The PDK used here is ASAP7 with modified .lib files: the timing, capacitance and power values were changed, while the .lef, .gds and wire RC files are unchanged. All results below are for the modified .lib, and differ from what the original PDK gives.

### src/rtl/gravity_ctrl_pkg.sv
// Shared definitions for the gravity controller: FSM state encoding and
// default timing constants used by gravity_ctrl and its period calculator.
// No ports; imported by gravity_ctrl and drop_period.
package gravity_ctrl_pkg;

  // Default timing constants (ticks)
  localparam int BASE_TICKS_DEF = 10;
  localparam int LEVEL_STEP_DEF = 1;
  localparam int MIN_TICKS_DEF  = 1;
  localparam int SOFT_TICKS_DEF = 1;
  localparam int LOCK_TICKS_DEF = 5;
  localparam int CNT_W_DEF      = 8;

  typedef enum logic [2:0] {
    ST_COUNT = 3'd0,
    ST_REQ   = 3'd1,
    ST_LOCKW = 3'd2,
    ST_LOCK  = 3'd3,
    ST_HARD  = 3'd4,
    ST_HSET  = 3'd5
  } state_e;

endpackage

### src/rtl/gravity_ctrl_drop_period.sv
// drop_period: registered gravity period from level/soft_drop.
// Ports: clk_i/rst_i clock and async reset; level_i, soft_drop_i inputs;
//        period_o = soft ? SOFT_TICKS : max(BASE_TICKS - level*LEVEL_STEP, MIN_TICKS).
module drop_period
  import gravity_ctrl_pkg::*;
#(
  parameter int BASE_TICKS = BASE_TICKS_DEF,
  parameter int LEVEL_STEP = LEVEL_STEP_DEF,
  parameter int MIN_TICKS  = MIN_TICKS_DEF,
  parameter int SOFT_TICKS = SOFT_TICKS_DEF,
  parameter int CNT_W      = CNT_W_DEF
) (
  input  logic           clk_i,
  input  logic           rst_i,
  input  logic [3:0]     level_i,
  input  logic           soft_drop_i,
  output logic [CNT_W:0] period_o
);

  localparam logic [CNT_W:0] BASE_W = (CNT_W+1)'(BASE_TICKS);
  localparam logic [CNT_W:0] STEP_W = (CNT_W+1)'(LEVEL_STEP);
  localparam logic [CNT_W:0] MIN_W  = (CNT_W+1)'(MIN_TICKS);
  localparam logic [CNT_W:0] SOFT_W = (CNT_W+1)'(SOFT_TICKS);
  // Period seen out of reset, matching level 0 without soft drop
  localparam logic [CNT_W:0] RST_W  = (BASE_TICKS >= MIN_TICKS) ? BASE_W : MIN_W;

  logic [CNT_W:0] dec;
  logic [CNT_W:0] diff;
  logic [CNT_W:0] period_d;
  logic [CNT_W:0] period_q;

  always_comb begin
    dec      = (CNT_W+1)'(level_i) * STEP_W;
    diff     = '0;
    period_d = MIN_W;
    if (soft_drop_i) begin
      period_d = SOFT_W;
    end else if (dec < BASE_W) begin
      // Subtraction only taken when it cannot wrap
      diff     = BASE_W - dec;
      period_d = (diff < MIN_W) ? MIN_W : diff;
    end
  end

  always_ff @(posedge clk_i or posedge rst_i) begin
    if (rst_i) period_q <= RST_W;
    else       period_q <= period_d;
  end

  assign period_o = period_q;

endmodule

### src/rtl/gravity_ctrl.sv
// gravity_ctrl: turns game ticks into down-step requests and lock pulses.
// Inputs: clk_i, rst_i (async high), tick_i, pause_i, level_i, soft_drop_i,
//         hard_drop_i, grounded_i, down_ack_i. Outputs: down_req_o, lock_req_o, hard_rows_o.
module gravity_ctrl
  import gravity_ctrl_pkg::*;
#(
  parameter int BASE_TICKS = BASE_TICKS_DEF,
  parameter int LEVEL_STEP = LEVEL_STEP_DEF,
  parameter int MIN_TICKS  = MIN_TICKS_DEF,
  parameter int SOFT_TICKS = SOFT_TICKS_DEF,
  parameter int LOCK_TICKS = LOCK_TICKS_DEF,
  parameter int CNT_W      = CNT_W_DEF
) (
  input  logic       clk_i,
  input  logic       rst_i,
  input  logic       tick_i,
  input  logic       pause_i,
  input  logic [3:0] level_i,
  input  logic       soft_drop_i,
  input  logic       hard_drop_i,
  input  logic       grounded_i,
  input  logic       down_ack_i,
  output logic       down_req_o,
  output logic       lock_req_o,
  output logic [4:0] hard_rows_o
);

  localparam logic [CNT_W-1:0] LOCK_LAST = CNT_W'(LOCK_TICKS - 1);

  state_e           state_q, state_d;
  logic [CNT_W-1:0] tick_cnt_q, tick_cnt_d;
  logic [CNT_W-1:0] lock_cnt_q, lock_cnt_d;
  logic [4:0]       hard_rows_q, hard_rows_d;
  logic [CNT_W:0]   period;
  logic [CNT_W:0]   period_m1;
  logic             tick_ev;
  logic             hard_ev;

  drop_period #(
    .BASE_TICKS (BASE_TICKS),
    .LEVEL_STEP (LEVEL_STEP),
    .MIN_TICKS  (MIN_TICKS),
    .SOFT_TICKS (SOFT_TICKS),
    .CNT_W      (CNT_W)
  ) u_period (
    .clk_i       (clk_i),
    .rst_i       (rst_i),
    .level_i     (level_i),
    .soft_drop_i (soft_drop_i),
    .period_o    (period)
  );

  // period is always >= 1, so this never wraps
  assign period_m1 = period - 1'b1;
  // Pause masks game inputs; the ack side of the handshake stays live
  assign tick_ev   = tick_i & ~pause_i;
  assign hard_ev   = hard_drop_i & ~pause_i;

  always_comb begin
    state_d     = state_q;
    tick_cnt_d  = tick_cnt_q;
    lock_cnt_d  = lock_cnt_q;
    hard_rows_d = hard_rows_q;
    unique case (state_q)
      ST_COUNT: begin
        if (hard_ev) begin
          state_d     = ST_HARD;
          hard_rows_d = '0;
        end else if (tick_ev) begin
          // >= so a period that shrank below the count fires on this tick
          if ({1'b0, tick_cnt_q} >= period_m1) begin
            tick_cnt_d = '0;
            state_d    = grounded_i ? ST_LOCKW : ST_REQ;
          end else begin
            tick_cnt_d = tick_cnt_q + 1'b1;
          end
        end
      end
      ST_REQ: begin
        if (down_ack_i) begin
          state_d    = ST_COUNT;
          tick_cnt_d = '0;
        end
      end
      ST_LOCKW: begin
        if (hard_ev) begin
          state_d     = ST_HARD;
          hard_rows_d = '0;
        end else if (!pause_i && !grounded_i) begin
          lock_cnt_d = '0;
          tick_cnt_d = '0;
          state_d    = ST_COUNT;
        end else if (tick_ev) begin
          if (lock_cnt_q >= LOCK_LAST) state_d = ST_LOCK;
          else                         lock_cnt_d = lock_cnt_q + 1'b1;
        end
      end
      ST_LOCK: begin
        // Held while paused so the single lock pulse is not lost
        if (!pause_i) begin
          state_d    = ST_COUNT;
          tick_cnt_d = '0;
          lock_cnt_d = '0;
        end
      end
      ST_HARD: begin
        if (grounded_i) begin
          if (!pause_i) state_d = ST_LOCK;
        end else if (down_ack_i) begin
          if (hard_rows_q != 5'd31) hard_rows_d = hard_rows_q + 1'b1;
          state_d = ST_HSET;
        end
      end
      ST_HSET: begin
        if (!pause_i) state_d = ST_HARD;
      end
      default: state_d = ST_COUNT;
    endcase
  end

  always_ff @(posedge clk_i or posedge rst_i) begin
    if (rst_i) begin
      state_q     <= ST_COUNT;
      tick_cnt_q  <= '0;
      lock_cnt_q  <= '0;
      hard_rows_q <= '0;
    end else begin
      state_q     <= state_d;
      tick_cnt_q  <= tick_cnt_d;
      lock_cnt_q  <= lock_cnt_d;
      hard_rows_q <= hard_rows_d;
    end
  end

  // In HARD the request follows grounded so a landed piece never asks to move
  assign down_req_o  = (state_q == ST_REQ) | ((state_q == ST_HARD) & ~grounded_i);
  assign lock_req_o  = (state_q == ST_LOCK) & ~pause_i;
  assign hard_rows_o = hard_rows_q;

endmodule

### config.mk
export PLATFORM = asap7
export DESIGN_NAME = gravity_ctrl
export DESIGN_NICKNAME = d
export VERILOG_FILES = /design/src/rtl/gravity_ctrl_pkg.sv /design/src/rtl/gravity_ctrl_drop_period.sv /design/src/rtl/gravity_ctrl.sv
export SDC_FILE = /design/constraint.sdc
export NUM_CORES = 1
export LEC_CHECK = 0
export ABC_AREA = 1
export BUFFER_PORTS_ARGS = -buffer_cell BUFx2_ASAP7_75t_R
export CAP_MARGIN = 20
export CORE_ASPECT_RATIO = 2
export CORE_MARGIN = 1.5
export CORE_UTILIZATION = 57
export CORNER = TC
export CTS_BUF_LIST = BUFx4_ASAP7_75t_R BUFx8_ASAP7_75t_R BUFx16f_ASAP7_75t_R
export DETAILED_ROUTE_END_ITERATION = 12
export GPL_ROUTABILITY_DRIVEN = 1
export GPL_TIMING_DRIVEN = 0
export PLACE_DENSITY = 0.78
export SYNTH_ARGS = -nofsm -noshare
export SYNTH_HDL_FRONTEND = slang
export SYNTH_SLANG_ARGS = --single-unit
export TC_NLDM_LIB_FILES = /design/modified/asap7sc7p5t_AO_RVT_TT_nldm_211120.lib /design/modified/asap7sc7p5t_INVBUF_RVT_TT_nldm_220122.lib /design/modified/asap7sc7p5t_OA_RVT_TT_nldm_211120.lib /design/modified/asap7sc7p5t_SIMPLE_RVT_TT_nldm_211120.lib /design/modified/asap7sc7p5t_SEQ_RVT_TT_nldm_220123.lib
### constraint.sdc
# times in ps, capacitances in fF
create_clock -name clk_i -period 330 [get_ports clk_i]
set_input_delay 66 -clock clk_i [delete_from_list [all_inputs] [get_ports clk_i]]
set_output_delay 66 -clock clk_i [all_outputs]
set_load 5 [all_outputs]
### asap7_excerpts/config.mk
# Excerpt of asap7/config.mk
# The design's config.mk overrides what is set with ?=.
export DONT_USE_CELLS          = *x1p*_ASAP7* *xp*_ASAP7*
export DONT_USE_CELLS          += SDF* ICG*
export IO_PLACER_H             ?= M4
export IO_PLACER_V             ?= M5
export PLACE_DENSITY ?= 0.60
export MIN_ROUTING_LAYER       ?= M2
export MIN_CLK_ROUTING_LAYER   ?= M4
export MAX_ROUTING_LAYER       ?= M7
### asap7_excerpts/tech.lef
# Excerpt of asap7/lef/asap7_tech_1x_201209.lef
LAYER M2
  TYPE ROUTING ;
  DIRECTION HORIZONTAL ;
  WIDTH 0.018 ;
  PITCH 0.045 0.036 ;
END M2
LAYER M3
  TYPE ROUTING ;
  DIRECTION VERTICAL ;
  PITCH 0.036 ;
  WIDTH 0.018 ;
END M3
LAYER M4
  TYPE ROUTING ;
  DIRECTION HORIZONTAL ;
  PITCH 0.048 ;
  WIDTH 0.024 ;
END M4
LAYER M5
  TYPE ROUTING ;
  DIRECTION VERTICAL ;
  PITCH 0.048 ;
  WIDTH 0.024 ;
END M5
LAYER M6
  TYPE ROUTING ;
  DIRECTION HORIZONTAL ;
  PITCH 0.064 ;
  WIDTH 0.032 ;
END M6
LAYER M7
  TYPE ROUTING ;
  DIRECTION VERTICAL ;
  PITCH 0.064 ;
  WIDTH 0.032 ;
  TYPE ROUTING ;
  DIRECTION VERTICAL ;
END M7
# Excerpt of asap7/lef/asap7sc7p5t_28_R_1x_220121a.lef
SITE asap7sc7p5t
  CLASS CORE ;
  SIZE 0.054 BY 0.270 ;
END asap7sc7p5t
### asap7_excerpts/setRC.tcl
# Excerpt of asap7/setRC.tcl
# Resistance in kohm and capacitance in fF, per um of wire. Final timing uses extracted values instead.
set_layer_rc -layer M2 -resistance 4.62311E-02 -capacitance 1.84542E-01
set_layer_rc -layer M3 -resistance 3.63251E-02 -capacitance 1.53955E-01
set_layer_rc -layer M4 -resistance 2.03083E-02 -capacitance 1.89434E-01
set_layer_rc -layer M5 -resistance 1.93005E-02 -capacitance 1.71593E-01
set_layer_rc -layer M6 -resistance 1.18619E-02 -capacitance 1.76146E-01
set_layer_rc -layer M7 -resistance 1.25311E-02 -capacitance 1.47030E-01
set_wire_rc -signal -resistance 3.23151E-02 -capacitance 1.73323E-01
set_wire_rc -clock -resistance 5.13971E-02 -capacitance 1.44549E-01
### asap7_excerpts/modified/cells.lib
/* Modified .lib (not the original ASAP7 values) */
/* An excerpt, not the whole library; the values are the modified ones that the flow read. Cells:
   for some kinds of gate, the type with the most total area after synthesis of run 1. It also
   covers part of the worst setup path after layout of run 1. Some of that path's arcs have their
   delay table, with only the index points near the path's slews and loads. Further tables are
   examples, with their first few index points only. Units and nominal conditions, the same in each
   file, are given once. Other cells, attributes and tables are omitted. */
/* /design/modified/asap7sc7p5t_AO_RVT_TT_nldm_211120.lib (modified) */
library (asap7sc7p5t_AO_RVT_TT_nldm_211120) {
  delay_model : table_lookup;
  capacitive_load_unit (1,ff);
  leakage_power_unit : "1pW";
  time_unit : "1ps";
  voltage_unit : "1V";
  input_threshold_pct_fall : 50;
  input_threshold_pct_rise : 50;
  nom_voltage : 0.7;
  output_threshold_pct_fall : 50;
  output_threshold_pct_rise : 50;
  slew_lower_threshold_pct_fall : 10;
  slew_lower_threshold_pct_rise : 10;
  slew_upper_threshold_pct_fall : 90;
  slew_upper_threshold_pct_rise : 90;
  lu_table_template (delay_template_7x7_x1) {
    variable_1 : input_net_transition;
    variable_2 : total_output_net_capacitance;
  }
  cell (AO21x1_ASAP7_75t_R) {
    area : 0.08748;
    leakage_power () {
      value : 77.6531;
    }
    pin (Y) {
      direction : output;
      function : "(A1 * A2) + (B)";
      max_capacitance : 46.08;
      timing () {
        related_pin : "A1";
        timing_sense : positive_unate;
        timing_type : combinational;
        cell_rise (delay_template_7x7_x1) {
          index_1 ("5, 10");
          index_2 ("0.72, 1.44");
          values ( \
            "14.9774, 17.917", \
            "15.9726, 18.9108" \
          );
        }
      }
    }
    pin (A1) {
      direction : input;
      capacitance : 0.45038;
      rise_capacitance : 0.45038;
      fall_capacitance : 0.443458;
    }
    pin (A2) {
      direction : input;
      capacitance : 0.461716;
      rise_capacitance : 0.461716;
      fall_capacitance : 0.461384;
    }
    pin (B) {
      direction : input;
      capacitance : 0.462297;
      rise_capacitance : 0.457253;
      fall_capacitance : 0.462297;
    }
  }
}
/* /design/modified/asap7sc7p5t_INVBUF_RVT_TT_nldm_220122.lib (modified) */
library (asap7sc7p5t_INVBUF_RVT_TT_nldm_211120) {
  lu_table_template (delay_template_7x7_x1) {
    variable_1 : input_net_transition;
    variable_2 : total_output_net_capacitance;
  }
  cell (BUFx2_ASAP7_75t_R) {
    area : 0.0729;
    pin (Y) {
      direction : output;
      function : "A";
      max_capacitance : 92.16;
      timing () {
        related_pin : "A";
        timing_sense : positive_unate;
        timing_type : combinational;
        cell_rise (delay_template_7x7_x1) {
          index_1 ("5, 10");
          index_2 ("2.88, 5.76");
          values ( \
            "18.6502, 24.1528", \
            "20.2232, 25.8266" \
          );
        }
      }
    }
    pin (A) {
      direction : input;
      capacitance : 0.470166;
      rise_capacitance : 0.470166;
      fall_capacitance : 0.470122;
    }
  }
  cell (BUFx6f_ASAP7_75t_R) {
    area : 0.1458;
    leakage_power () {
      value : 507.497;
    }
    pin (Y) {
      direction : output;
      function : "A";
      max_capacitance : 184.32;
    }
    pin (A) {
      direction : input;
      capacitance : 1.05853;
      rise_capacitance : 1.05749;
      fall_capacitance : 1.05853;
    }
  }
  cell (INVx1_ASAP7_75t_R) {
    area : 0.04374;
    leakage_power () {
      value : 48.0893;
    }
    pin (Y) {
      direction : output;
      function : "!A";
      max_capacitance : 46.08;
      timing () {
        related_pin : "A";
        timing_sense : negative_unate;
        timing_type : combinational;
        cell_rise (delay_template_7x7_x1) {
          index_1 ("40, 80, 160");
          index_2 ("2.88, 5.76");
          values ( \
            "28.8008, 40.7611", \
            "39.5155, 55.406", \
            "54.1222, 76.2662" \
          );
        }
      }
    }
    pin (A) {
      direction : input;
      capacitance : 0.582732;
      rise_capacitance : 0.582732;
      fall_capacitance : 0.582468;
    }
  }
}
/* /design/modified/asap7sc7p5t_OA_RVT_TT_nldm_211120.lib (modified) */
library (asap7sc7p5t_OA_RVT_TT_nldm_211120) {
  lu_table_template (delay_template_7x7_x1) {
    variable_1 : input_net_transition;
    variable_2 : total_output_net_capacitance;
  }
  power_lut_template (power_template_7x7_x1) {
    variable_1 : input_transition_time;
    variable_2 : total_output_net_capacitance;
  }
  cell (OAI21x1_ASAP7_75t_R) {
    area : 0.11664;
    leakage_power () {
      value : 163.899;
    }
    pin (Y) {
      direction : output;
      function : "(!A1 * !A2) + (!B)";
      max_capacitance : 46.08;
      timing () {
        related_pin : "A1";
        timing_sense : negative_unate;
        timing_type : combinational;
        cell_rise (delay_template_7x7_x1) {
          index_1 ("5, 10, 20");
          index_2 ("0.72, 1.44, 2.88");
          values ( \
            "8.05865, 10.2815, 14.693", \
            "9.24191, 11.4871, 15.9264", \
            "11.6963, 14.0579, 18.5128" \
          );
        }
      }
      internal_power () {
        related_pin : "B";
        when : "(!A1 * A2)";
        rise_power (power_template_7x7_x1) {
          index_1 ("5, 10, 20");
          index_2 ("0.72, 1.44");
          values ( \
            "0.346816, 0.350541", \
            "0.336714, 0.343461", \
            "0.332324, 0.334296" \
          );
        }
      }
    }
    pin (A1) {
      direction : input;
      capacitance : 0.934416;
      rise_capacitance : 0.934416;
      fall_capacitance : 0.921522;
    }
    pin (A2) {
      direction : input;
      capacitance : 0.800097;
      rise_capacitance : 0.800097;
      fall_capacitance : 0.800034;
    }
    pin (B) {
      direction : input;
      capacitance : 1.05058;
      rise_capacitance : 1.04878;
      fall_capacitance : 1.05058;
    }
  }
}
/* /design/modified/asap7sc7p5t_SIMPLE_RVT_TT_nldm_211120.lib (modified) */
library (asap7sc7p5t_SIMPLE_RVT_TT_nldm_211120) {
  lu_table_template (delay_template_7x7_x1) {
    variable_1 : input_net_transition;
    variable_2 : total_output_net_capacitance;
  }
  power_lut_template (power_template_7x7_x1) {
    variable_1 : input_transition_time;
    variable_2 : total_output_net_capacitance;
  }
  cell (AND2x2_ASAP7_75t_R) {
    area : 0.08748;
    pin (Y) {
      direction : output;
      function : "(A * B)";
      max_capacitance : 92.16;
      timing () {
        related_pin : "B";
        timing_sense : positive_unate;
        timing_type : combinational;
        cell_rise (delay_template_7x7_x1) {
          index_1 ("20, 40, 80");
          index_2 ("1.44, 2.88, 5.76");
          values ( \
            "19.7539, 22.6885, 27.8456", \
            "23.9322, 26.9386, 32.155", \
            "29.4587, 32.4978, 37.7542" \
          );
        }
      }
    }
    pin (A) {
      direction : input;
      capacitance : 0.352828;
      rise_capacitance : 0.352828;
      fall_capacitance : 0.343175;
    }
    pin (B) {
      direction : input;
      capacitance : 0.384215;
      rise_capacitance : 0.383998;
      fall_capacitance : 0.384215;
    }
  }
  cell (AND3x1_ASAP7_75t_R) {
    area : 0.08748;
    leakage_power () {
      value : 68.5168;
    }
    pin (Y) {
      direction : output;
      function : "(A * B * C)";
      max_capacitance : 46.08;
      timing () {
        related_pin : "B";
        timing_sense : positive_unate;
        timing_type : combinational;
        cell_rise (delay_template_7x7_x1) {
          index_1 ("40, 80");
          index_2 ("1.44, 2.88");
          values ( \
            "27.9627, 33.3269", \
            "32.7703, 38.2352" \
          );
        }
      }
      internal_power () {
        related_pin : "C";
        rise_power (power_template_7x7_x1) {
          index_1 ("5, 10");
          index_2 ("0.72, 1.44");
          values ( \
            "0.0749968, 0.0782683", \
            "0.0725306, 0.0756522" \
          );
        }
      }
    }
    pin (A) {
      direction : input;
      capacitance : 0.430521;
      rise_capacitance : 0.430044;
      fall_capacitance : 0.430521;
    }
    pin (B) {
      direction : input;
      capacitance : 0.403701;
      rise_capacitance : 0.403701;
      fall_capacitance : 0.395004;
    }
    pin (C) {
      direction : input;
      capacitance : 0.403172;
      rise_capacitance : 0.403172;
      fall_capacitance : 0.393672;
    }
  }
  cell (NAND2x1_ASAP7_75t_R) {
    area : 0.08748;
    leakage_power () {
      value : 86.6737;
    }
    pin (Y) {
      direction : output;
      function : "(!A) + (!B)";
      max_capacitance : 46.08;
      timing () {
        related_pin : "A";
        timing_sense : negative_unate;
        timing_type : combinational;
        cell_rise (delay_template_7x7_x1) {
          index_1 ("5, 10");
          index_2 ("0.72, 1.44");
          values ( \
            "11.7261, 15.0757", \
            "13.6645, 17.124" \
          );
        }
      }
    }
    pin (A) {
      direction : input;
      capacitance : 0.831754;
      rise_capacitance : 0.831754;
      fall_capacitance : 0.801336;
    }
    pin (B) {
      direction : input;
      capacitance : 0.831878;
      rise_capacitance : 0.830628;
      fall_capacitance : 0.831878;
    }
  }
  cell (NOR2x1_ASAP7_75t_R) {
    area : 0.08748;
    leakage_power () {
      value : 76.3184;
    }
    pin (Y) {
      direction : output;
      function : "(!A * !B)";
      max_capacitance : 46.08;
      timing () {
        related_pin : "A";
        timing_sense : negative_unate;
        timing_type : combinational;
        cell_rise (delay_template_7x7_x1) {
          index_1 ("5, 10");
          index_2 ("0.72, 1.44");
          values ( \
            "10.6356, 13.8507", \
            "12.3586, 15.5991" \
          );
        }
      }
    }
    pin (A) {
      direction : input;
      capacitance : 0.981333;
      rise_capacitance : 0.944468;
      fall_capacitance : 0.981333;
    }
    pin (B) {
      direction : input;
      capacitance : 0.996836;
      rise_capacitance : 0.996836;
      fall_capacitance : 0.994416;
    }
  }
  cell (OR3x1_ASAP7_75t_R) {
    area : 0.08748;
    leakage_power () {
      value : 55.3204;
    }
    pin (Y) {
      direction : output;
      function : "(A) + (B) + (C)";
      max_capacitance : 46.08;
      timing () {
        related_pin : "A";
        timing_sense : positive_unate;
        timing_type : combinational;
        cell_rise (delay_template_7x7_x1) {
          index_1 ("5, 10, 20");
          index_2 ("0.72, 1.44, 2.88");
          values ( \
            "14.6352, 18.0015, 24.3988", \
            "16.4784, 19.8384, 26.2458", \
            "19.6409, 23.009, 29.4235" \
          );
        }
      }
    }
    pin (A) {
      direction : input;
      capacitance : 0.390396;
      rise_capacitance : 0.390396;
      fall_capacitance : 0.389012;
    }
    pin (B) {
      direction : input;
      capacitance : 0.365021;
      rise_capacitance : 0.35755;
      fall_capacitance : 0.365021;
    }
    pin (C) {
      direction : input;
      capacitance : 0.36521;
      rise_capacitance : 0.357042;
      fall_capacitance : 0.36521;
    }
  }
  cell (TIEHIx1_ASAP7_75t_R) {
    area : 0.04374;
    leakage_power () {
      value : 0.499795;
    }
    pin (H) {
      direction : output;
      function : "1";
    }
  }
  cell (XOR2x2_ASAP7_75t_R) {
    area : 0.16038;
    leakage_power () {
      value : 224.937;
    }
    pin (Y) {
      direction : output;
      function : "(A * !B) + (!A * B)";
      max_capacitance : 92.16;
      timing () {
        related_pin : "A";
        timing_sense : positive_unate;
        timing_type : combinational;
        when : "!B";
        cell_rise (delay_template_7x7_x1) {
          index_1 ("5, 10");
          index_2 ("1.44, 2.88, 5.76");
          values ( \
            "22.3974, 26.1959, 32.7059", \
            "23.5703, 27.3662, 33.8761" \
          );
        }
      }
    }
    pin (A) {
      direction : input;
      capacitance : 0.653794;
      rise_capacitance : 0.595794;
      fall_capacitance : 0.653794;
    }
    pin (B) {
      direction : input;
      capacitance : 0.690142;
      rise_capacitance : 0.690142;
      fall_capacitance : 0.684679;
    }
  }
}
/* /design/modified/asap7sc7p5t_SEQ_RVT_TT_nldm_220123.lib (modified) */
library (asap7sc7p5t_SEQ_RVT_TT_nldm_220123) {
  lu_table_template (delay_template_7x7) {
    variable_1 : input_net_transition;
    variable_2 : total_output_net_capacitance;
  }
  power_lut_template (passive_power_template_7x1) {
    variable_1 : input_transition_time;
  }
  cell (DFFASRHQNx1_ASAP7_75t_R) {
    area : 0.37908;
    leakage_power () {
      value : 277.013;
    }
    pin (QN) {
      direction : output;
      function : "IQN";
      max_capacitance : 46.08;
      timing () {
        related_pin : "CLK";
        timing_sense : non_unate;
        timing_type : rising_edge;
        cell_fall (delay_template_7x7) {
          index_1 ("20, 40");
          index_2 ("2.88, 5.76");
          values ( \
            "83.1521, 98.5984", \
            "89.67, 105.121" \
          );
        }
      }
    }
    pin (CLK) {
      direction : input;
      capacitance : 0.36569;
      rise_capacitance : 0.36569;
      fall_capacitance : 0.364266;
      internal_power () {
        when : "(!D * !RESETN * !SETN * !QN)";
        rise_power (passive_power_template_7x1) {
          index_1 ("5, 10");
          values ( \
            "0.162879, 0.161106" \
          );
        }
      }
    }
    pin (D) {
      direction : input;
      capacitance : 0.443726;
      rise_capacitance : 0.443726;
      fall_capacitance : 0.441416;
    }
    pin (RESETN) {
      direction : input;
      capacitance : 0.584434;
      rise_capacitance : 0.584434;
      fall_capacitance : 0.582486;
    }
    pin (SETN) {
      direction : input;
      capacitance : 0.852766;
      rise_capacitance : 0.85102;
      fall_capacitance : 0.852766;
    }
    ff (IQN,IQNN) {
      clear : "!SETN";
      clocked_on : "CLK";
      next_state : "!D";
      preset : "!RESETN";
    }
  }
}
# results with the modified .lib
The excerpt's cells in the synthesized netlist of run 1 --
Cells by type:
- DFFASRHQNx1 | number 28, area 10.614 sq um
- OAI21x1 | number 18, area 2.100 sq um
- AND3x1 | number 23, area 2.012 sq um
- INVx1 | number 40, area 1.750 sq um
- NOR2x1 | number 15, area 1.312 sq um
- AND2x2 | number 14, area 1.225 sq um
- AO21x1 | number 13, area 1.137 sq um
- XOR2x2 | number 7, area 1.123 sq um
- NAND2x1 | number 12, area 1.050 sq um
- BUFx6f | number 3, area 0.437 sq um
- BUFx2 | number 4, area 0.292 sq um
- OR3x1 | number 3, area 0.262 sq um
- TIEHIx1 | number 1, area 0.044 sq um
- other types (17) | number 46, area 5.861 sq um
- all cells | number 227, area 29.218 sq um

Worst setup path after layout of run 1, arc by arc --
With extracted wires. A load is pins plus wire; the timer also models wire resistance, so a delay can differ from the table's value at that load.
Start of the path: path kind register to output, launch clock arrival 48.6 ps
Arc by arc:
- DFFASRHQNx1 | timing arc CLK->QN, transitions rise->fall, wire delay to the input 0.0 ps, input transition 24.0 ps, output load 3.83 fF, arc delay 89.3 ps
- INVx1 | timing arc A->Y, transitions fall->rise, wire delay to the input 0.4 ps, input transition 52.7 ps, output load 3.68 fF, arc delay 35.8 ps
- AND3x1 | timing arc B->Y, transitions rise->rise, wire delay to the input 0.3 ps, input transition 45.3 ps, output load 2.86 fF, arc delay 33.7 ps
- AND2x2 | timing arc B->Y, transitions rise->rise, wire delay to the input 0.3 ps, input transition 26.2 ps, output load 0.55 fF, arc delay 19.2 ps
- BUFx2 | timing arc A->Y, transitions rise->rise, wire delay to the input 0.0 ps, input transition 6.8 ps, output load 5.25 fF, arc delay 23.5 ps
At the end point: arrival time 251.7 ps, required time 264.0 ps, slack 12.3 ps

# results with the modified .lib
==> results of run 1 <==
[where the power goes]
group	total (W)	internal (W)	leakage [nW]	switching [W]
clock network	0.0000425	0.0000165	0.740	0.0000260
logic	0.000236	0.000103	18.6	0.000133
registers	0.0000771	0.0000612	4.11	0.0000159
[per-stage QoR]
step	utilization [%]	total power, W	setup slack [ps]	instance area, um2	cells
5_1_grt	68.8	0.000374	2.29	34.5	352
2_1_floorplan	-	0.000282	64.8	30.4	254
3_5_place_dp	67.5	0.000312	39.8	33.9	346
4_1_cts	68.5	0.000354	6.35	34.4	350
3_3_place_gp	67.5	0.000311	41.3	33.9	346
6_report	68.8	0.000355	12.3	34.5	352
[critical path: stages, from the launching register on]
cell and delay [ps]:
DFFASRHQNx1 89, INVx1 36, AND3x1 34, AND2x2 19, BUFx2 24
[Yosys cell counts (3+ instances only)]
master / number / area, um2
OAI21x1: 18 / 2.10
XOR2x2: 7 / 1.12
OA211x2: 3 / 0.350
BUFx6f: 3 / 0.437
AND2x4: 8 / 1.17
BUFx2: 4 / 0.292
OA21x2: 6 / 0.612
INVx2: 3 / 0.175
DFFASRHQNx1: 28 / 10.6
AOI21x1: 7 / 0.816
AND3x1: 23 / 2.01
NAND2x1: 12 / 1.05
NOR2x1: 15 / 1.31
INVx1: 40 / 1.75
AND2x2: 14 / 1.22
OR3x1: 3 / 0.262
AO21x1: 13 / 1.14
AND4x1: 4 / 0.408
[worst max path at each step]
stage | start | to | slack [ps]
after floorplan | state_q[1] | tick_cnt_q[2] | 65
after global routing | state_q[0] | down_req_o | 2
after CTS | state_q[2] | down_req_o | 6
final | state_q[1] | lock_req_o | 12
after detailed placement | state_q[1] | tick_cnt_q[2] | 40
after global placement | state_q[1] | tick_cnt_q[2] | 41
[metal layers]
metal | wire (um) | up-vias | GRT usage, %
M1 | - | 795 | -
M2 | 143 | 1060 | 9.09
M3 | 289 | 47 | 14.2
M4 | 20 | 18 | 1.48
M5 | 17 | 0 | 2.35
M6 | 0 | 0 | 0
M7 | 0 | - | 0
[state kept, by name, summed over array words and instances (netlist names)]
signal             flops
lock_cnt_q             8
hard_rows_o            5
u_period.period_o      4
tick_cnt_q             8
state_q                3
[cells in the final DEF (no fill, tap or decap)]
cell / count
NAND2x2: 2
DFFASRHQNx1: 28
AND2x2: 14
BUFx6f: 3
NOR2x1: 15
AOI21x1: 7
NOR3x1: 1
AND2x4: 8
INVx2: 3
XOR2x1: 2
XOR2x2: 7
OA21x2: 6
NAND3x1: 2
OA211x2: 3
AND3x4: 1
AND4x1: 4
BUFx8: 1
INVx1: 40
BUFx4: 3
AO21x1: 13
AOI211x1: 2
XNOR2x2: 1
AO32x1: 1
BUFx2: 22
TIEHIx1: 28
AND3x1: 23
OAI21x1: 18
BUFx3: 3
NAND2x1: 12
AOI22x1: 1
NOR2x2: 1
OR3x1: 3
[logic make-up (layout without fill, tap and decap cells)]
| group | count (synthesis) | in the layout | synth area share (%) |
|---|---|---|---|
| AO/OA/AOI/OAI | 51 | 51 | 19.3 |
| XOR/XNOR | 10 | 10 | 5.59 |
| buffers and inverters | 51 | 75 | 9.38 |
| flip-flops | 28 | 28 | 36.3 |
| other | 1 | 28 | 0.150 |
| AND/OR/NAND/NOR | 86 | 86 | 29.3 |
[layout make-up]
| type | instances | area [um2] |
|---|---|---|
| Buffer | 8 | 0.816 |
| Clock buffer | 4 | 0.481 |
| Fill cell | 316 | 15.6 |
| Inverter | 43 | 1.92 |
| Multi-Input combinational cell | 147 | 15.8 |
| Sequential cell | 28 | 10.6 |
| Tap cell | 74 | 2.16 |
| Tie cell | 28 | 1.22 |
| Timing Repair Buffer | 20 | 1.49 |
[repair_timing]
action                     CTS  global route
hold buffers                 0             0
setup endpoints to repair    0             1
setup buffers                0             2
==> implementation parameters, run 1 <==
Parameter                              Value

Status
  Outcome    complete, no violations

Setup path
  Worst endpoint required time    264 ps
  Crit path capture type    output pin
  Critical Path Fanout Max    7
  Setup slack, reg-to-reg    32 ps
  Worst R2R End    state_q[1]
  Type of the worst setup path    flip-flop to output pin
  Worst flop-to-flop path startpoint    state_q[2]
  Signal arrival time at the worst endpoint    252 ps
  Crit start category    flip-flop
  Path depth of the worst reg2reg path    11

Drt
  Routed len/inst    roughly 1.3 um
  Antenna-violating nets left    0
  First-pass iteration count of the detailed router    4
  Vias after detailed routing    1920
  Total routed wirelength    471 um
  Vias per cell    about 5.5
  Remaining routing DRC violations    0
  Detailed Route Iter0 Violations    66

Global route
  Number of global-route vias before repair    2034
  Global-route wire length before repair    815 um
  Total routing usage reported by global routing    5.70%
  Largest net degree at the start of global routing    29
  GRT Residual Overflow    0

Clock network
  CTS tree    done
  Number of CTS-inserted buffers    3
  Clock-pin slew on the worst setup and hold paths    24 ps
  Number of levels in the clock H-tree    1
  CTS sink cnt    28
  Skew-Pair Late Insertion Delay    49 ps
  Number of buffers on the longest clock path    2
  CTS root buffer    BUFx4
  Resized cells post-CTS    0

Yosys
  Register area share after synthesis    a little over a third
  Number of warnings issued by yosys    1
  Total standard cell area after synthesis    29.2 um2
  Number of distinct library cell variants in the gate-level netlist after synthesis    30
  Flip-flop and latch count after synthesis    28
  Count of mapped cells out of synthesis    227
  Dominant register cell in the synthesized netlist    DFFASRHQNx1
  Per-instance average area after synthesis    0.129 um2
  Share of flip-flops with an asynchronous set or reset after synthesis    100%

Timing
  Setup skew after layout    3.33 ps
  Slew of the pin with the lowest slew margin    201 ps
  Worst-case hold slack    35.7 ps
  Time the final worst path needs with I/O delays and setup    318 ps
  Setup violation total in the final timing report    0
  Max-slew headroom    roughly 37%
  RSZ-0062 raised after global routing    no
  Maximum clock rate    approximately 3.1 GHz
  Final number of max-transition violations    0
  Final hold vios    0
  Aggregate negative setup slack    0 ps
  Portion of the clock cycle consumed by the worst path in the final layout    about 96%

Placed design
  Port Buffer Count    18
  Placer congestion estimate    0.557
  HPWL reported at the end of detailed placement    389 um

Flow run
  Count of max-cap constraint violations    0

Floorplan
  Horiz. Die Dim    approximately 8 um
  Core Rows    37
  Total die area    106 um2
  Die boundary height    13.1 um
  Initial core utilization    58.2%
  Io pins    19
  Standard cell core area    50.2 um2

Power and ir drop
  Peak supply drop    3.84 mV
  Leak pwr    23.5 nW
  Total power per unit cell area    10300 mW/mm2

Final layout
  NumNets Final    ~290
  Ratio of cells with drive above 1 in the final layout    28.1%
  Area Overhead vs Synth    18.2%
  Number of antenna repair diodes    0

Worst hold path
  Worst-case hold path end point    u_period.period_o[1]
  Cell depth of the worst hold path    3
  Path type of the worst min-delay path    primary input to flip-flop
  Hold path startpoint    soft_drop_i
No activity file was read; power rests on OpenSTA's default activity.
==> run 2: changes to the inputs <==
--- a/config.mk
+++ b/config.mk
@@ -5,7 +5,6 @@
 export SDC_FILE = /design/constraint.sdc
 export NUM_CORES = 1
 export LEC_CHECK = 0
-export ABC_AREA = 1
 export BUFFER_PORTS_ARGS = -buffer_cell BUFx2_ASAP7_75t_R
 export CAP_MARGIN = 20
 export CORE_ASPECT_RATIO = 2
@@ -16,7 +15,7 @@
 export DETAILED_ROUTE_END_ITERATION = 12
 export GPL_ROUTABILITY_DRIVEN = 1
 export GPL_TIMING_DRIVEN = 0
-export PLACE_DENSITY = 0.78
+export PLACE_DENSITY = 0.79
 export SYNTH_ARGS = -nofsm -noshare
 export SYNTH_HDL_FRONTEND = slang
 export SYNTH_SLANG_ARGS = --single-unit
# results with the modified .lib
==> run 2 against run 1 <==
Effect of this change:
- the run now ends with setup timing unresolved
- final area fell by 7.6%
- sequential cell count is the same
- non-clock buffer count increased by 12
- final cell count shrank 7.4%
- sequential power increased by 17%
- sequential share of layout area is 2.5 points higher
==> implementation parameters, run 2 <==
Parameter                              Value

Status
  Outcome    finished with violations
  Violations in the final reports    setup timing

Setup path
  Worst flop-to-flop path startpoint    state_q[0]
  Signal arrival time at the worst endpoint    375 ps (+124 ps)
  Critical Path Fanout Max    5 (-2)
  Most used cell, CP    OR4x1
  Crit-path slowest cell    DFFASRHQNx1
  Setup slack, reg-to-reg    -13 ps (-45 ps)
  Cell-by-cell trace of the critical path    BUFx3 -> AO21x1 -> OA21x2 -> OR4x1 -> OR4x1 -> OR5x1 -> XOR2x2 -> AND2x4
  Type of the worst setup path    flip-flop to flip-flop
  Largest incremental delay on the critical path    71 ps (-18 ps)
  Crit path capture type    flip-flop
  Worst endpoint required time    362 ps (+98 ps)
  Start point of the critical path    state_q[0]
  Crit start category    flip-flop
  Number of buffers and inverters on the critical path    1 (-1)
  Path depth of the worst reg2reg path    8 (-3)
  Top delay family on crit path    simple AND/OR/NAND/NOR gates
  Number of cells on the critical path    8 (+4)
  Worst R2R End    tick_cnt_q[7]
  End point of the critical path    tick_cnt_q[7]

Yosys
  Per-instance average area after synthesis    0.131 um2 (+2.0%)
  Yosys top cell area share    40.4% (+4.1 points)
  Leading area contributor after synthesis    DFFASRHQNx1
  Total standard cell area after synthesis    26.3 um2 (-10%)
  Number of distinct library cell variants in the gate-level netlist after synthesis    27 (-10%)
  Register area share after synthesis    40.4% (+4.1 points)
  Most used standard cell by instance count after synthesis    DFFASRHQNx1
  Flip-flop and latch count after synthesis    28 (unchanged)
  Synth top cells by count    DFFASRHQNx1 (28), INVx1 (23), AND3x1 (17)
  Number of warnings issued by yosys    1 (unchanged)
  Count of mapped cells out of synthesis    200 (-12%)
  Share of flip-flops with an asynchronous set or reset after synthesis    100% (unchanged)
  Main area contributors after synthesis    DFFASRHQNx1 (40%), AND3x1 (5.7%), AO21x1 (5.3%), AOI21x1 (4.4%), AND2x2 (4.3%)
  Dominant register cell in the synthesized netlist    DFFASRHQNx1

Timing
  Maximum clock rate    2.91 GHz (-7.5%)
  Aggregate negative setup slack    -27.8 ps (-27.8 ps)
  Setup violation total in the final timing report    3 (+3)
  Slew of the pin with the lowest slew margin    201 ps (-0.630 ps)
  RSZ-0062 raised after global routing    yes
  Final hold vios    0 (unchanged)
  Min setup slack post-route    -13.3 ps (-25.6 ps)
  Final number of max-transition violations    0 (unchanged)
  Setup skew after layout    2.75 ps (-0.581 ps)
  Portion of the clock cycle consumed by the worst path in the final layout    104% (+7.8 points)
  Max-slew headroom    37.3% (+0.20 points)
  Worst-case hold slack    20.9 ps (-14.8 ps)
  Time the final worst path needs with I/O delays and setup    343 ps (+25.6 ps)

Power and ir drop
  Total power per unit cell area    10100 mW/mm2 (-1.7%)
  Peak supply drop    4.11 mV (+7.0%)
  Leak pwr    21.0 nW (-11%)

Global route
  Largest net degree at the start of global routing    29 (unchanged)
  GRT Residual Overflow    0 (unchanged)
  Number of global-route vias before repair    1912 (-6.0%)
  Total routing usage reported by global routing    5.99% (+0.29 points)
  Global-route wire length before repair    792 um (-2.8%)

Floorplan
  Total die area    98.3 um2 (-7.1%)
  Die boundary height    12.6 um (-4.0%)
  Io pins    19 (unchanged)
  Initial core utilization    58.5% (+0.24 points)
  Horiz. Die Dim    7.80 um (-3.3%)
  Core Rows    35 (-5.4%)
  Standard cell core area    44.9 um2 (-10%)

Drt
  First-pass iteration count of the detailed router    3 (-1)
  Total routed wirelength    462 um (-1.9%)
  Detailed Route Iter0 Violations    40 (-39%)
  Remaining routing DRC violations    0 (unchanged)
  Vias per cell    5.92 (+8.5%)
  Vias after detailed routing    1929 (+0.47%)
  Antenna-violating nets left    0 (unchanged)
  Routed len/inst    1.42 um (+5.9%)

Worst hold path
  Path type of the worst min-delay path    primary input to flip-flop

Placed design
  HPWL reported at the end of detailed placement    359 um (-7.7%)
  Worst setup slack before clock tree synthesis    -30.7 ps (-70.4 ps)
  Placer congestion estimate    0.530 (-4.9%)
  Port Buffer Count    16 (-2)

Final layout
  Filler cell count in the final layout    266 (-16%)
  NumNets Final    269 (-7.6%)
  Area Overhead vs Synth    21.4%
  Ratio of cells with drive above 1 in the final layout    33.2% (+5.1 points)
  Number of antenna repair diodes    0 (unchanged)
  Commonest cells after routing, fill and taps aside    DFFASRHQNx1 (28), TIEHIx1 (28), BUFx2 (24)

Clock network
  Clock-pin slew on the worst setup and hold paths    24 ps (about the same)
  Hold buffer count at CTS    0 (unchanged)
  CTS tree    done
  CTS root buffer    BUFx4
  Skew-Pair Late Insertion Delay    49 ps (about the same)
  CTS sink cnt    28 (unchanged)
  Number of levels in the clock H-tree    1 (unchanged)
  Number of CTS-inserted buffers    3 (unchanged)
  Number of buffers on the longest clock path    2 (unchanged)

Flow run
  Count of max-cap constraint violations    0 (unchanged)
-- run 2: cell types whose count changed after synthesis, moves of 7 or more --
| cell | change |
|---|---|
| AND2x4 | -7 |
| BUFx2 | +8 |
| INVx1 | -17 |
| NOR2x1 | -9 |
| OAI21x1 | -14 |
| OR4x1 | +8 |
-- run 2: worst min-delay path by stage --
stage,end,cells after the start,startpoint
final,u_period.period_o[3],2,level_i[1]
after global routing,u_period.period_o[3],2,level_i[1]
after CTS,u_period.period_o[3],2,level_i[1]
after detailed placement,lock_cnt_q[7],1,lock_cnt_q[7]
after global placement,lock_cnt_q[7],1,lock_cnt_q[7]
after floorplan,lock_cnt_q[7],1,lock_cnt_q[7]
-- run 2: layer usage --
metal	global-route usage, %	routed length [um]
M6	0	0
M7	0	0
M2	10.4	146
M5	2.02	15
M4	1.29	21
M3	14.6	279
-- run 2: stage by stage --
step,total power [W],utilization (%),instances,area (um2)
4_1_cts,0.000321,70.4,323,31.6
3_3_place_gp,0.000271,68.3,313,30.7
2_1_floorplan,0.000247,-,227,27.5
3_5_place_dp,0.000272,68.3,313,30.7
6_report,0.000323,71.0,326,31.9
5_1_grt,0.000340,71.0,326,31.9
-- run 2: timing repair --
action	4_1_cts	5_1_grt
setup buffers	8	4
pin swaps	4	3
endpoints found under the hold margin	0	0
setup endpoints to repair	4	11
gates resized for setup	0	1
-- run 2: final cells by class --
class                           instances  area, um2  share of cell area [%]
Multi-Input combinational cell        133       13.4                    42.1
Sequential cell                        28       10.6                    33.3
Timing Repair Buffer                   28       2.22                    6.95
Tap cell                               70       2.04                    6.40
Tie cell                               28       1.22                    3.84
Inverter                               23       1.02                    3.20
Buffer                                 12      0.962                    3.02
Clock buffer                            3      0.306                   0.960
Clock inverter                          1     0.0729                   0.229
-- run 2: cells by family (layout without fill, tap and decap cells) --
family                 count (synthesis)  in the layout  share of synthesized area (%)
AND/OR/NAND/NOR                       75             75                           26.3
AO/OA/AOI/OAI                         53             53                           21.8
buffers and inverters                 38             67                           8.27
flip-flops                            28             28                           40.4
XOR/XNOR                               5              5                           3.05
other                                  1             28                          0.167
-- run 2: power by group --
group | internal [W] | switching [W]
clock network | 0.0000110 | 0.0000259
logic | 0.0000995 | 0.0000958
registers | 0.0000707 | 0.0000196
-- run 2: worst register-to-register path: cells and delay by family (launching register included) --
kind,cells,stage delay (ps)
AO/OA/AOI/OAI,2,36
XOR/XNOR,1,37
buffers and inverters,1,25
flip-flops,1,71
AND/OR/NAND/NOR,4,159
==> run 3: changes to the inputs <==
--- a/config.mk
+++ b/config.mk
@@ -7,15 +7,13 @@
 export LEC_CHECK = 0
 export BUFFER_PORTS_ARGS = -buffer_cell BUFx2_ASAP7_75t_R
 export CAP_MARGIN = 20
-export CORE_ASPECT_RATIO = 2
-export CORE_MARGIN = 1.5
-export CORE_UTILIZATION = 57
+export CORE_UTILIZATION = 50
 export CORNER = TC
 export CTS_BUF_LIST = BUFx4_ASAP7_75t_R BUFx8_ASAP7_75t_R BUFx16f_ASAP7_75t_R
 export DETAILED_ROUTE_END_ITERATION = 12
 export GPL_ROUTABILITY_DRIVEN = 1
 export GPL_TIMING_DRIVEN = 0
-export PLACE_DENSITY = 0.79
+export PLACE_DENSITY = 0.71
 export SYNTH_ARGS = -nofsm -noshare
 export SYNTH_HDL_FRONTEND = slang
 export SYNTH_SLANG_ARGS = --single-unit
# results with the modified .lib
==> run 3 against run 2 <==
Effect of this change:
- the run still ends with setup timing unresolved
- clock-buffer cell count up 1
- sequential share of layout area is 0.42 points higher
- final cell count down 5.5%
- routed wire length down 6.3%
- clock power grew 10%
- first-iteration DRC count rose by 38%
- largest cell class unchanged
==> implementation parameters, run 3 (synthesized netlist as in run 2, its figures left out) <==
Parameter                              Value

Status
  Outcome    finished with violations
  Violations in the final reports    setup timing

Global route
  Largest net degree at the start of global routing    29 (unchanged)
  M2 demand-to-capacity share in global routing    15.6% (+5.2 points)
  GRT Residual Overflow    0 (unchanged)
  Busiest layer in global routing    M2
  GR Layer Usage M4    1.42% (+0.13 points)
  Number of global-route vias before repair    1762 (-7.8%)
  M3 track demand over resource    12.8% (-1.9 points)
  Global-route wire length before repair    750 um (-5.3%)
  Total routing usage reported by global routing    6.45% (+0.47 points)

Placed design
  Placer congestion estimate    0.535 (+0.93%)
  Port Buffer Count    16 (unchanged)
  HPWL reported at the end of detailed placement    325 um (-9.6%)
  Worst setup slack before clock tree synthesis    -30.0 ps (+0.667 ps)
  Instance area at placement    30.1 um2 (-1.7%)

Floorplan
  Horiz. Die Dim    9.25 um (+19%)
  Standard cell core area    50.4 um2 (+12%)
  Core Rows    26 (-26%)
  Total die area    85.5 um2 (-13%)
  Die boundary height    9.25 um (-27%)
  Io pins    19 (unchanged)
  Initial core utilization    52.1% (-6.4 points)

Drt
  Remaining routing DRC violations    0 (unchanged)
  Antenna-violating nets left    0 (unchanged)
  Detailed Route Iter0 Violations    55 (+38%)
  First-pass iteration count of the detailed router    3 (unchanged)
  Vias after detailed routing    1877 (-2.7%)
  Routed len/inst    1.41 um (-0.80%)
  Vias per cell    6.09 (+3.0%)
  Total routed wirelength    433 um (-6.3%)

Final layout
  Filler cell count in the final layout    302 (+14%)
  Number of antenna repair diodes    0 (unchanged)
  Footprint of the multi-input gates    13.4 um2 (unchanged)
  Ratio of cells with drive above 1 in the final layout    32.8% (-0.39 points)
  Area Overhead vs Synth    19.9%
  Share of the core filled with cells    62.5% (-8.5 points)
  Sequential cell area    10.6 um2 (unchanged)
  Post-route cell area    31.5 um2 (-1.2%)
  Commonest cells after routing, fill and taps aside    DFFASRHQNx1 (28), TIEHIx1 (28), BUFx2 (25)
  NumNets Final    269 (unchanged)

Setup path
  Crit path capture type    flip-flop
  Crit start category    flip-flop
  Worst endpoint required time    360 ps (-2 ps)
  Type of the worst setup path    flip-flop to flip-flop
  Setup slack, reg-to-reg    -10 ps (+4 ps)
  Critical Path Fanout Max    5 (unchanged)
  Signal arrival time at the worst endpoint    370 ps (-5 ps)

Clock network
  CTS root buffer    BUFx4
  Clock-pin slew on the worst setup and hold paths    22 ps (about the same)
  CTS sink cnt    28 (unchanged)
  Skew-Pair Late Insertion Delay    48 ps (about the same)
  CTS tree    done
  Resized cells post-CTS    0 (unchanged)
  Number of levels in the clock H-tree    1 (unchanged)
  Number of buffers on the longest clock path    2 (unchanged)
  Number of CTS-inserted buffers    3 (unchanged)

Timing
  Min setup slack post-route    -9.67 ps (+3.62 ps)
  Final hold vios    0 (unchanged)
  Worst-case hold slack    23.0 ps (+2.09 ps)
  Portion of the clock cycle consumed by the worst path in the final layout    103% (-1.1 points)
  RSZ-0062 raised after global routing    yes
  Setup skew after layout    2.52 ps (-0.232 ps)
  Max-slew headroom    38.8% (+1.5 points)
  Setup violation total in the final timing report    2 (-1)
  Final number of max-transition violations    0 (unchanged)
  Slew of the pin with the lowest slew margin    196 ps (-4.89 ps)
  Time the final worst path needs with I/O delays and setup    340 ps (-3.62 ps)
  Maximum clock rate    2.94 GHz (+1.1%)

Power and ir drop
  Leak pwr    21.1 nW (+0.57%)
  Total power per unit cell area    10400 mW/mm2 (+3.2%)
  Peak supply drop    2.80 mV (-32%)
  Final Total Pwr    0.000329 W (+1.9%)

Flow run
  Count of max-cap constraint violations    0 (unchanged)

Worst hold path
  Path type of the worst min-delay path    primary input to flip-flop
## run 3: cell count changes in the layout (fill, tap and decap cells not counted), sizes merged
cell | previous run | this run
BUF | 43 | 44
INV | 24 | 23
## run 3: path summary, 6_finish.rpt
kind / startpoint / end / cells past startpoint
max: state_q[0] / tick_cnt_q[7] / 8
min: level_i[1] / u_period.period_o[3] / 2
max reg2reg: state_q[0] / tick_cnt_q[7] / 8
min reg2reg: lock_cnt_q[7] / lock_cnt_q[7] / 1
max in group asynchronous: rst_i / u_period.period_o[1] / 2
min in group asynchronous: rst_i / lock_cnt_q[7] / 2
## run 3: cell type report
| type | count | share of cell area, % |
|---|---|---|
| tap | 52 | 4.81 |
| tie | 28 | 3.89 |
| sequential | 28 | 33.7 |
| buffer | 13 | 3.29 |
| multi-input combinational | 133 | 42.6 |
| timing repair buffer | 27 | 6.94 |
| clock buffer | 4 | 1.53 |
| inverter | 23 | 3.19 |
## run 3: critical path, cell delays in order, from the launching register on
cell	delay (ps)
DFFASRHQNx1	70
BUFx3	25
AO21x1	18
OA21x2	18
OR4x1	44
OR4x1	47
OR5x1	50
XOR2x2	36
AND2x4	14
## run 3: where the power goes
group	internal, W	switching [W]	leakage [nW]	total (W)
logic	0.000102	0.0000956	16.1	0.000198
clock network	0.0000165	0.0000242	0.740	0.0000407
registers	0.0000708	0.0000192	4.25	0.0000900
total	0.000190	0.000139	21.1	0.000329
## run 3: through the flow
stage	setup TNS, ps	cells
2_1_floorplan	-21.9	227
3_3_place_gp	-83.5	295
3_5_place_dp	-83.7	295
4_1_cts	-26.5	304
5_1_grt	-37.8	308
6_report	-17.1	308
## run 3: repair_timing
| item | 4_1_cts | 5_1_grt |
|---|---|---|
| hold buffers | 0 | 0 |
| hold endpoints to repair | 0 | 0 |
| pin swaps | 4 | 3 |
| setup buffers | 6 | 5 |
| setup endpoints to repair | 4 | 7 |
## run 3: per-layer routing
metal | share of wire [%] | routed length (um) | up-vias
M1 | - | - | 774
M2 | 40 | 174 | 1005
M3 | 51 | 220 | 85
M4 | 6.0 | 26 | 13
M5 | 2.5 | 11 | 0
M6 | 0 | 0 | 0
M7 | 0 | 0 | -
